## config.mk

```make
export PLATFORM = asap7
export DESIGN_NAME = word_demux_flat
export DESIGN_NICKNAME = d
export VERILOG_FILES = /design/src/rtl/word_demux_if.sv /design/src/rtl/word_demux.sv /design/src/flat_wrapper.sv
export SDC_FILE = /design/constraint.sdc
export NUM_CORES = 1
export LEC_CHECK = 0
export BUFFER_PORTS_ARGS = -buffer_cell BUFx2_ASAP7_75t_R
export CORE_ASPECT_RATIO = 1.25
export CORE_MARGIN = 1.5
export CORE_UTILIZATION = 45
export CORNER = TC
export DETAILED_ROUTE_END_ITERATION = 7
export PLACE_DENSITY_LB_ADDON = 0.12
export SLEW_MARGIN = 20
export SYNTH_ARGS = -nofsm -noshare
export SYNTH_HDL_FRONTEND = slang
export SYNTH_SLANG_ARGS = --single-unit
```

## constraint.sdc

```tcl
# times in ps, capacitances in fF
create_clock -name i_clk -period 220 [get_ports i_clk]
set_input_delay 66 -clock i_clk [delete_from_list [all_inputs] [get_ports i_clk]]
set_output_delay 66 -clock i_clk [all_outputs]
set_load 3 [all_outputs]
```

## src/rtl/word_demux_if.sv

```systemverilog
// Handshake bundle for word_demux: one source stream and two destination slots.
// Word buses use ascending [0:WIDTH-1] ranges, so bit 0 is the MSB.
interface word_demux_if #(
    parameter int WIDTH = 16
);
    logic [0:WIDTH-1] i_val;
    logic             i_sel;
    logic             i_valid;
    logic             o_ready;
    logic [0:WIDTH-1] o_val0;
    logic [0:WIDTH-1] o_val1;
    logic             o_valid0;
    logic             o_valid1;
    logic             i_ready0;
    logic             i_ready1;

    modport slave (
        input  i_val, i_sel, i_valid, i_ready0, i_ready1,
        output o_ready, o_val0, o_val1, o_valid0, o_valid1
    );

    modport master (
        output i_val, i_sel, i_valid, i_ready0, i_ready1,
        input  o_ready, o_val0, o_val1, o_valid0, o_valid1
    );
endinterface

```

## src/rtl/word_demux.sv

```systemverilog
// Routes a source word into one of two single-entry destination slots chosen by i_sel.
// Define WORD_DEMUX_COUNT_EN to add 8-bit per-port pop counters (o_cnt0/o_cnt1).
module word_demux #(
    parameter int WIDTH = 16
) (
    input  logic          i_clk,
    input  logic          i_rst,
    word_demux_if.slave   bus
`ifdef WORD_DEMUX_COUNT_EN
    ,
    output logic [7:0]    o_cnt0,
    output logic [7:0]    o_cnt1
`endif
);
    localparam logic [0:WIDTH-1] ZERO_WORD = '0;

    logic [0:WIDTH-1] word0;
    logic [0:WIDTH-1] word1;
    logic             full0;
    logic             full1;
    logic             room0;
    logic             room1;
    logic             sel_room;
    logic             push0;
    logic             push1;
    logic             pop0;
    logic             pop1;

    // A slot has room if it is empty or being drained in the same cycle.
    assign room0    = !full0 || bus.i_ready0;
    assign room1    = !full1 || bus.i_ready1;
    assign sel_room = bus.i_sel ? room1 : room0;

    assign push0 = bus.i_valid && sel_room && !bus.i_sel;
    assign push1 = bus.i_valid && sel_room &&  bus.i_sel;
    assign pop0  = full0 && bus.i_ready0;
    assign pop1  = full1 && bus.i_ready1;

    assign bus.o_ready  = sel_room;
    assign bus.o_val0   = word0;
    assign bus.o_val1   = word1;
    assign bus.o_valid0 = full0;
    assign bus.o_valid1 = full1;

    always_ff @(posedge i_clk) begin
        if (i_rst) begin
            word0 <= ZERO_WORD;
            word1 <= ZERO_WORD;
            full0 <= 1'b0;
            full1 <= 1'b0;
        end else begin
            if (push0) begin
                word0 <= bus.i_val;
            end
            if (push1) begin
                word1 <= bus.i_val;
            end
            full0 <= push0 || (full0 && !pop0);
            full1 <= push1 || (full1 && !pop1);
        end
    end

`ifdef WORD_DEMUX_COUNT_EN
    always_ff @(posedge i_clk) begin
        if (i_rst) begin
            o_cnt0 <= 8'd0;
            o_cnt1 <= 8'd0;
        end else begin
            if (pop0) begin
                o_cnt0 <= o_cnt0 + 8'd1;
            end
            if (pop1) begin
                o_cnt1 <= o_cnt1 + 8'd1;
            end
        end
    end
`endif
endmodule

```

## src/flat_wrapper.sv

```systemverilog
// flat-port wrapper written by rule: the top's interface ports become plain ports
module word_demux_flat 
#(
    parameter int WIDTH = 16
)
  (i_clk, i_rst, bus_i_val, bus_i_sel, bus_i_valid, bus_i_ready0, bus_i_ready1, bus_o_ready, bus_o_val0, bus_o_val1, bus_o_valid0, bus_o_valid1);
  word_demux_if #(.WIDTH(WIDTH)) bus_i ();
  input  logic i_clk;
  input  logic i_rst;
  input wire logic [$bits(bus_i.i_val)-1:0] bus_i_val;
  input wire logic [$bits(bus_i.i_sel)-1:0] bus_i_sel;
  input wire logic [$bits(bus_i.i_valid)-1:0] bus_i_valid;
  input wire logic [$bits(bus_i.i_ready0)-1:0] bus_i_ready0;
  input wire logic [$bits(bus_i.i_ready1)-1:0] bus_i_ready1;
  output wire logic [$bits(bus_i.o_ready)-1:0] bus_o_ready;
  output wire logic [$bits(bus_i.o_val0)-1:0] bus_o_val0;
  output wire logic [$bits(bus_i.o_val1)-1:0] bus_o_val1;
  output wire logic [$bits(bus_i.o_valid0)-1:0] bus_o_valid0;
  output wire logic [$bits(bus_i.o_valid1)-1:0] bus_o_valid1;
  assign bus_i.i_val = bus_i_val;
  assign bus_i.i_sel = bus_i_sel;
  assign bus_i.i_valid = bus_i_valid;
  assign bus_i.i_ready0 = bus_i_ready0;
  assign bus_i.i_ready1 = bus_i_ready1;
  assign bus_o_ready = bus_i.o_ready;
  assign bus_o_val0 = bus_i.o_val0;
  assign bus_o_val1 = bus_i.o_val1;
  assign bus_o_valid0 = bus_i.o_valid0;
  assign bus_o_valid1 = bus_i.o_valid1;
  word_demux #(.WIDTH(WIDTH)) u_core (.i_clk(i_clk), .i_rst(i_rst), .bus(bus_i));
endmodule
```

* Word level (Yosys, flattened, before mapping) *
Index checks and enable logic that the tools add are counted.

word-level totals
  word-level logic and storage cells = 21
  output and inout bits = 35
  flip-flop bits (word level) = 34
  input port bits = 22

operators by class
  reduce and logical (&&, ||, !) cells = 16
  muxes and demuxes = 1

operators by type and width
  cell               number
  logical AND 1 bit  7
  zero test 1 bit    5
  logical OR 1 bit   4
  2-to-1 mux 1 bit   1

* Logic depth before layout (Yosys ltp) *
Gate-level depths: netlist (run 1).

  depth after elaboration = 6
  gate-level depth with buffers = 5
  gate-level depth less buffers = 3

* Least setup slack after synthesis (run 1) *
Ideal clock, no wire load.

  path type = in2out
  from = input bus_i_sel
  to = output bus_o_ready
  path buffers = 2
  data required time = 154.0 ps
  slack = -10.4 ps
  arrival = 164.4 ps
  cell stages on the path = 4
  cells stage by stage = BUFx6f > BUFx2 > OR3x1 > OA21x2

on the way
  cells in the longest elaborated chain, start to end = 1

RTL lines
  element             RTL line            source
  start: declaration  flat_wrapper.sv:11  input wire logic [$bits(bus_i.i_sel)-1:0] bus_i_sel;
  2-to-1 mux 1 bit    word_demux.sv:32    assign sel_room = bus.i_sel ? room1 : room0;
  end: declaration    flat_wrapper.sv:15  output wire logic [$bits(bus_i.o_ready)-1:0] bus_o_ready;

Every way passes these cells.

* Final worst setup path (run 1) *
  from = register u_core.full0 (netlist: u_core.bus.o_valid0)
  to = output bus_o_ready

on the way
  cells in the longest elaborated chain, start to end = 3

RTL lines
  element                   RTL line          source
  start: declaration        word_demux.sv:19  logic full0;
  start signal: assignment  word_demux.sv:58  full0 <= push0 || (full0 && !pop0);
  zero test 1 bit           word_demux.sv:30  assign room0 = !full0 || bus.i_ready0;
  logical OR 1 bit          word_demux.sv:30
  2-to-1 mux 1 bit          word_demux.sv:32

Every way passes these cells.

==> results.md, run 1 <==
* TritonCTS Buffers at 5
* Avg WL per Cell at 1.748 µm
* Startpoint class of the critical path: flop
* CP Capture Type: output pin
* Die Y at 10.49 µm
* Flops & latches, synth at 34
* Share of cells above drive strength 1 at 60.71%
* Count of final max-slew check failures at 0
* Register area share after synthesis at 49.03%
* Worst Reg-to-Reg Cells at 6
* Ant diodes at 0
* Req. time, crit path at roughly 150 ps
* Fmax at 4.019 GHz
* Reg2reg start: u_core.bus.o_valid0
* Placer Congestion at 0.5255
* Worst min-delay path class: in -> reg
* Slew @ Worst Pin at between 50 and 60 ps
* Starting density of the core at a little under half
* Leakage at 25.54 nW
* Layout Skew at 3.689 ps
* Final setup viols at 3
* CP Max Fanout at 2
* CTS Root Cell: BUFx2
* Worst hold start: i_rst
* Hold Path End: u_core.bus.o_valid1
* Drc violations at 0
* Unrepaired setup endpoints after global routing: true
* Hold path cells at 2
* Synthesis-to-finish area growth at 36.12%
* Synthesized area at 20.22 µm²
* Worst r2r dst: u_core.bus.o_val0[15]
* Kind of critical path: reg -> out
* Clk sinks at 34
* Max cap viols at 0
* Min Tclk post-route at 248.8 ps
* Switch share at between 20% and 30%
* Relative slew slack at a little over 80%
* Critical Path Start: u_core.bus.o_valid0
* Fin cells at 278
* Final ANT Viol Nets at 0
* Psw at about 0.10 mW
* Clk slew on worst S/H paths at 30 ps
* Int Power at 0.2759 mW
* IO Port Bufs at 56
* Total core area at approximately 43 µm²
* GR Overflow Total at 0
* Final worst setup slack at -28.84 ps
* Combinational share of power at 24.0%
* Syn Area/Cell at 0.1305 µm²
* Initial drt markers at 41
* Status: finished with violations
* Gate Count Post-Synth at 155
* Final Instance Area at 27.53 µm²
* Syn_nets at 177
* Total number of vias at 1603
* Vias in the first global route at 1599
* Skew-Pair Late Insertion Delay at 50 ps
* Placed cell area at 26.01 µm²
* Fin crit share at 113.1%
* Failing checks: negative setup slack
* Placed Cells at 265
* Maximum vdd drop at 0.002951 V
* Reg power frac at 52.9%
* First-pass GRT wire length at 740 µm
* Vias/cell at 5.766
* CTS tree: done
* Routed wire length at 486 µm
* Die ar. at 94.39 µm²
* Final hold vios at 0
* Maximum clock insertion buffer count at 2
* Clock power share at between 20% and 30%
* PwrDens at 13780 nW/µm²
* I/O Pins at 57
* Count of cell types in the netlist at 12
* Die X at 8.995 µm
* Drt pass-1 iters at 2
* Dpl hpwl at 364.4 µm
* Yosys warning count at 1
* Number of nets in the layout at roughly 250
* Crit path DAT at around 180 ps
* Total GRT Usage at 6.368%
* Maximum number of pins on one net before global-route repair at 23
* Site row count at 27
* R2R setup slack at roughly 2.9 ps
* Dpl ws at -3.404 ps
* Htree depth at 2
-- synthesized netlist by cell type --
cell type   n  area [µm²]
INVx1      37       1.618
OA21x2      2      0.2041
BUFx2       9      0.6561
BUFx6f      2      0.2916
AOI21x1     1      0.1166
OA211x2    34       3.966
NOR2x1      1     0.08748
NAND3x1     1      0.1604
DFFHQNx1   34       9.914
OR2x2      17       1.487
OR3x1       1     0.08748
OR4x1      16       1.633
-- critical path: stages (launching register included) --
cell and delay (ps):
DFFHQNx1 62, OR3x1 33, OA21x2 20, BUFx6f 19
-- metal layers --
metal  up-vias  GRT usage [%]  wire length [µm]  part of all wire, %
M1         658              -                 -                    -
M6           0              0                 0                    0
M2         807          12.42               178                   37
M3         108          12.50               227                   47
M4          30          3.778                57                   12
M5           0          2.500                23                  4.7
M7           -              0                 0                    0
-- metrics by stage --
| stage | util, % | setup TNS (ps) | power, mW | hold WS (ps) |
|---|---|---|---|---|
| after floorplan | - | 0 | 0.2663 | 60.71 |
| after global placement | 60.07 | -6.102 | 0.2940 | 75.37 |
| after detailed placement | 60.07 | -44.19 | 0.2950 | 75.65 |
| after CTS | 62.63 | -40.13 | 0.3793 | 20.83 |
| after global routing | 63.57 | -59.74 | 0.3912 | 17.32 |
| final | 63.57 | -40.69 | 0.3793 | 21.83 |
-- how the worst max path moves through the flow --
stage / end / slack, ps
after floorplan: bus_o_ready / 0.04
after global placement: bus_o_ready / -3
after detailed placement: u_core.bus.o_val1[6] / -3
after CTS: bus_o_ready / -28
after global routing: bus_o_ready / -34
final: bus_o_ready / -29
-- registers in the layout, summed over array words and instances, names as in the netlist --
| name | count |
|---|---|
| u_core.bus.o_val0 | 16 |
| u_core.bus.o_val1 | 16 |
| u_core.bus.o_valid0 | 1 |
| u_core.bus.o_valid1 | 1 |
-- final cells by class --
| class | count | area, µm² |
|---|---|---|
| timing repair buffer | 73 | 6.080 |
| sequential | 34 | 9.914 |
| clock buffer | 7 | 0.5103 |
| inverter | 37 | 1.648 |
| tap | 54 | 1.575 |
| multi-input combinational | 73 | 7.800 |
| fill | 268 | 15.78 |
-- power groups by stage --
stage | Combinational [mW] | Clock, mW | Sequential (mW)
6_report | 0.0910 | 0.0876 | 0.201
3_3_place_gp | 0.0856 | 0 | 0.208
4_1_cts | 0.0901 | 0.0884 | 0.201
5_1_grt | 0.0952 | 0.0949 | 0.201
3_5_place_dp | 0.0864 | 0 | 0.209
2_1_floorplan | 0.0583 | 0 | 0.208
-- layout by cell type, fill, tap and decap left out --
cell,count
AOI21x1,1
BUFx2,60
BUFx3,12
BUFx6f,8
DFFHQNx1,34
INVx1,35
INVx2,2
NAND3x1,1
NOR2x2,1
OA211x2,34
OA21x2,2
OR2x2,17
OR3x1,1
OR4x1,16
-- cells by family after synthesis --
family / synth area share (%)
buffers and inverters: 12.69
DFF: 49.03
and+or+nand+nor: 17.09
AOI/OAI and AO/OA: 21.20
-- repair_timing --
action                     CTS  global route
setup buffers                4             1
pin swaps                    2             9
gates resized for setup      8             8
hold buffers                 0             0
cloned                       0             2
setup endpoints to repair    2            17
No activity file was read; power rests on OpenSTA's default activity.
==> run 2, diff against run 1 <==
--- a/config.mk
+++ b/config.mk
@@ -12,6 +12,7 @@
 export CORNER = TC
 export DETAILED_ROUTE_END_ITERATION = 7
 export PLACE_DENSITY_LB_ADDON = 0.12
+export SETUP_SLACK_MARGIN = 50.0
 export SLEW_MARGIN = 20
 export SYNTH_ARGS = -nofsm -noshare
 export SYNTH_HDL_FRONTEND = slang
==> run 2 against run 1 <==
Against the previous run:
- the flow still finishes with violations (negative setup slack)
- largest power group unchanged
- largest cell class unchanged
- clock-buffer cell count down 1
- first-iteration DRC count down 44%
- routed wire length grew 9.1%
==> results.md, run 2 (synthesis results as in run 1) <==
* Final setup viols at 3
* Initial drt markers at 23
* Number of nets in the layout at approximately 260
* Drc violations at 0
* Clk slew on worst S/H paths at between 20 and 30 ps
* Layout Skew at around 4 ps
* Max cap viols at 0
* Maximum number of pins on one net before global-route repair at 24
* Crit path DAT at 183 ps
* Leakage at 29.65 nW
* M3 WL at 244 µm
* Worst min-delay path class: in -> reg
* Wl on M2 at 210 µm
* CP Max Fanout at 2
* IO Port Bufs at 56
* Drt pass-1 iters at 2
* Failing checks: negative setup slack
* Relative slew slack at a little under nine tenths
* M4 WL at 55 µm
* Skew-Pair Late Insertion Delay at 50 ps
* Die X at 8.995 µm
* CP Capture Type: output pin
* TritonCTS Buffers at 5
* Synthesis-to-finish area growth at 45.50%
* Min Tclk post-route at 249.0 ps
* Final Instance Area at 29.42 µm²
* Fmax at about 4.0 GHz
* Req. time, crit path at 154 ps
* Unrepaired setup endpoints after global routing: true
* Count of final max-slew check failures at 0
* Die ar. at about 94 µm²
* Maximum vdd drop at around 0.0031 V
* GR Overflow Total at 0
* Startpoint class of the critical path: flop
* PwrDens at 13340 nW/µm²
* Util after Layout at 67.95%
* Commonest non-fill, non-tap cell in the layout: BUFx3
* First-pass GRT wire length at 796 µm
* Kind of critical path: reg -> out
* Htree depth at 2
* Placer Congestion at 0.5194
* Total GRT Usage at 6.782%
* Placed Cells at 264
* Most frequent cells in the layout: 45 x BUFx3, 36 x OA211x2, 34 x DFFHQNx1
* Maximum clock insertion buffer count at 2
* Share of cells above drive strength 1 at 63.36%
* Final worst setup slack at -28.96 ps
* Clk sinks at 34
* Die Y at 10.49 µm
* Ant diodes at 0
* Slew @ Worst Pin at 47.92 ps
* Routed wire length at around 530 µm
* Starting density of the core at a little under half
* Vias in the first global route at 1660
* I/O Pins at 57
* Final hold vios at 0
* Overall power at ~0.4 mW
* Total core area at 43.30 µm²
* Vias/cell at 6.224
* CTS tree: done
* Avg WL per Cell at 1.853 µm
* Dpl hpwl at between 300 and 400 µm
* Status: finished with violations
* Fin cells at roughly 290
* Site row count at 27
* Placed cell area at 26.11 µm²
* CTS Root Cell: BUFx2
* Total number of vias at between 1.5k and 2k
* Dpl ws at -4.382 ps
* Final ANT Viol Nets at 0
* Fin crit share at 113.2%
## run 2: changes by cell type in the layout (fill, tap and decap cells not counted), moves of 2 or more
cell     previous run  this run
BUFx3              12        45
BUFx2              60        26
OA211x2            34        36
INVx1              35        33
BUFx6f              8        14
## run 2: power breakdown
group	total, mW	switching [mW]	leakage [nW]	internal (mW)
sequential	0.201	0.00368	7.65	0.197
clock	0.0873	0.0556	0.477	0.0316
combinational	0.105	0.0481	21.5	0.0566
total	0.393	0.107	29.7	0.285
## run 2: timing repair
action,in CTS,in global routing
pin swaps,38,34
resized for setup,51,3
setup endpoints to repair,67,69
gates cloned,3,1
hold buffers,0,0
setup buffers,7,5
## run 2: per-stage QoR
stage          hold slack [ps]  setup TNS [ps]
6_report                 22.51          -42.16
5_1_grt                  19.03          -62.78
4_1_cts                  21.20          -45.90
3_5_place_dp             75.54          -72.32
3_3_place_gp             75.69          -17.70
2_1_floorplan            60.71               0
## run 2: cell type report
cell class	count	area, µm²
tap	54	1.575
sequential	34	9.914
multi-input combinational	75	8.165
inverter	37	1.779
timing repair buffer	80	7.509
clock buffer	6	0.4811
fill	249	13.88
## run 2: metal layers
layer,GRT usage [%],share of wire [%]
M2,14.35,40
M3,12.83,46
M4,3.644,10
M5,2.455,4.0
M6,0,0
M7,0,0
## run 2: critical path, cell delays in order, from the launching register on
cell and delay, ps:
DFFHQNx1 60, OR2x2 29, OA21x2 26, BUFx6f 18
## run 2: final timing paths
check | startpoint | to | slack [ps] | depth (start not counted)
min reg2reg | u_core.bus.o_val0[9] | u_core.bus.o_val0[9] | 76 | 2
min | i_rst | u_core.bus.o_valid1 | 23 | 2
max | u_core.bus.o_valid1 | bus_o_ready | -29 | 3
max reg2reg | u_core.bus.o_valid0 | u_core.bus.o_val0[13] | 5 | 6
==> run 3, diff against run 2 <==
--- a/config.mk
+++ b/config.mk
@@ -8,7 +8,7 @@
 export BUFFER_PORTS_ARGS = -buffer_cell BUFx2_ASAP7_75t_R
 export CORE_ASPECT_RATIO = 1.25
 export CORE_MARGIN = 1.5
-export CORE_UTILIZATION = 45
+export CORE_UTILIZATION = 54
 export CORNER = TC
 export DETAILED_ROUTE_END_ITERATION = 7
 export PLACE_DENSITY_LB_ADDON = 0.12
==> constraint.sdc (replaced) <==
# times in ps, capacitances in fF
create_clock -name i_clk -period 293 [get_ports i_clk]
set_input_delay 87.9 -clock i_clk [delete_from_list [all_inputs] [get_ports i_clk]]
set_output_delay 87.9 -clock i_clk [all_outputs]
set_load 3 [all_outputs]
==> run 3 against run 2 <==
Against the previous run:
- the flow now finishes without violations
- die area shrank 12%
- clock power shrank 6.9%
- flip-flop and latch count is the same
- clock-buffer cell count grew 2
- sequential power shrank 25%
- non-clock buffer count shrank 17
- utilization grew 6.6 points
- largest cell class unchanged
==> results.md, run 3 (synthesis results as in run 1) <==
* Status: completed
* Site row count at 24
* Final ANT Viol Nets at 0
* Most frequent cells in the layout: 57 x BUFx2, 35 x INVx1, 34 x OA211x2, 34 x DFFHQNx1, 17 x OR2x2
* Overall power at 0.2962 mW
* Die X at 8.473 µm
* Min Tclk post-route at 272.7 ps
* Avg WL per Cell at 1.779 µm
* CP max-delay cell: DFFHQNx1
* Fin crit share at 93.07%
* CP Max Fanout at 2
* Relative slew slack at between 60% and 70%
* Synthesis-to-finish area growth at 30.28%
* Hold WS at 40.27 ps
* Kind of critical path: reg -> out
* Critical Path Start: u_core.bus.o_valid1
* Startpoint class of the critical path: flop
* Leakage at 23.65 nW
* Maximum clock insertion buffer count at 2
* Final Instance Area at between 20 and 30 µm²
* Area of the multi-input gates at 7.742 µm²
* Drc violations at 0
* Count of final max-slew check failures at 0
* Worst hold start: i_rst
* Slew @ Worst Pin at ~110 ps
* Final setup viols at 0
* Layout Skew at 4.732 ps
* CP Capture Type: output pin
* Switch share at 27.13%
* Maximum vdd drop at about 0.0058 V
* Top Usage Layer GRT: M2
* TritonCTS Buffers at 5
* CP Buf/Inv Count at 1
* I/O Pins at 57
* Htree depth at 2
* Number of nets in the layout at 236
* Int Power at ~0.22 mW
* M3 Use GR at 12.98%
* Clk slew on worst S/H paths at ~32 ps
* Psw at 0.08036 mW
* Total number of vias at between 1.5k and 2k
* CTS tree: done
* Top delay family on crit path: flip-flops
* First-pass GRT wire length at between 700 and 800 µm
* Critical-path cell list: OR2x2 -> OA21x2 -> BUFx6f
* M4 capacity usage during global routing at approximately 3.5%
* CTS Root Cell: BUFx2
* Req. time, crit path at 205 ps
* Vias in the first global route at roughly 1.5k
* Total GRT Usage at 6.934%
* Die Y at 9.841 µm
* Drt pass-1 iters at 3
* Share of cells above drive strength 1 at roughly three fifths
* Maximum number of pins on one net before global-route repair at 34
* Placed cell area at between 20 and 30 µm²
* Placer Congestion at 0.5221
* Worst min-delay path class: in -> reg
* M2 Track Usage GR at 13.58%
* Fmax at between 3 and 4 GHz
* Ant diodes at 0
* Starting density of the core at 57.22%
* Skew-Pair Late Insertion Delay at 52 ps
* Combinational share of power at 21.7%
* GR Overflow Total at 0
* Die ar. at ~83 µm²
* Hold_buf cts at 0
* CP peak stage delay at 59 ps
* Vias/cell at 6.152
* Reg power frac at 50.8%
* PwrDens at 11240 nW/µm²
* Initial drt markers at 54
* Unrepaired setup endpoints after global routing: true
* Max cap viols at 0
* IO Port Bufs at 56
* Filler Cell Count at 199
* Total core area at 35.34 µm²
* Reg2reg start: u_core.bus.o_valid0
* Sequential Area at about 9.9 µm²
* Routed wire length at around 470 µm
* Clk sinks at 34
* Dpl hpwl at approximately 360 µm
* Fin Setup TNS at 0 ps
* Commonest non-fill, non-tap cell in the layout: BUFx2
* Crit path DAT at 185 ps
* Util after Layout at between 70% and 80%
* Final hold vios at 0
* Clock power share at a little over a quarter
-- run 3: cell count changes in the layout (fill, tap and decap cells not counted), sizes merged --
cell,delta
BUF,-15
OA211,-2
-- run 3: path summary, 6_finish.rpt --
path | slack [ps] | to | cells past startpoint
setup reg to reg | 54 | u_core.bus.o_val0[8] | 5
hold / removal | 40 | u_core.bus.o_valid1 | 2
setup / recovery | 20 | bus_o_ready | 3
hold reg to reg | 75 | u_core.bus.o_val0[1] | 2
-- run 3: worst reg2reg max path: stages (launching register included) --
cell and delay [ps]:
DFFHQNx1 61, BUFx3 23, BUFx3 18, NOR2x1 46, OR4x1 51, OA211x2 36
-- run 3: timing repair --
| item | CTS | global route |
|---|---|---|
| pin swaps | 2 | 1 |
| setup endpoints to repair | 2 | 4 |
| setup buffers | 4 | 0 |
| gates resized for setup | 5 | 4 |
-- run 3: per-stage QoR --
| step | setup WS, ps | std cells |
|---|---|---|
| 6_report | 20.29 | 263 |
| 2_1_floorplan | 34.11 | 155 |
| 5_1_grt | 13.37 | 263 |
| 4_1_cts | 21.48 | 263 |
| 3_5_place_dp | 22.24 | 251 |
| 3_3_place_gp | 23.95 | 251 |
-- run 3: power by group through the flow --
| stage | logic (mW) | registers, mW | clock network [mW] |
|---|---|---|---|
| after floorplan | 0.0448 | 0.156 | 0 |
| after global placement | 0.0609 | 0.156 | 0 |
| after detailed placement | 0.0618 | 0.157 | 0 |
| after CTS | 0.0642 | 0.151 | 0.0815 |
| after global routing | 0.0673 | 0.151 | 0.0859 |
| final | 0.0643 | 0.151 | 0.0813 |
-- run 3: per-layer routing --
layer | vias up | part of all wire [%] | wire length (µm)
M7 | - | 0 | 0
M4 | 42 | 11 | 50
M1 | 639 | - | -
M6 | 0 | 0 | 0
M3 | 98 | 46 | 216
M5 | 0 | 8.8 | 41
M2 | 839 | 34 | 161
-- run 3: area by class of cell --
| class | count | area share (%) |
|---|---|---|
| inverters | 37 | 6.253 |
| multi-input cells | 73 | 29.39 |
| flip-flops and latches | 34 | 37.63 |
| well taps | 48 | 5.313 |
| clock buffers | 8 | 2.712 |
| repair buffers | 63 | 18.71 |
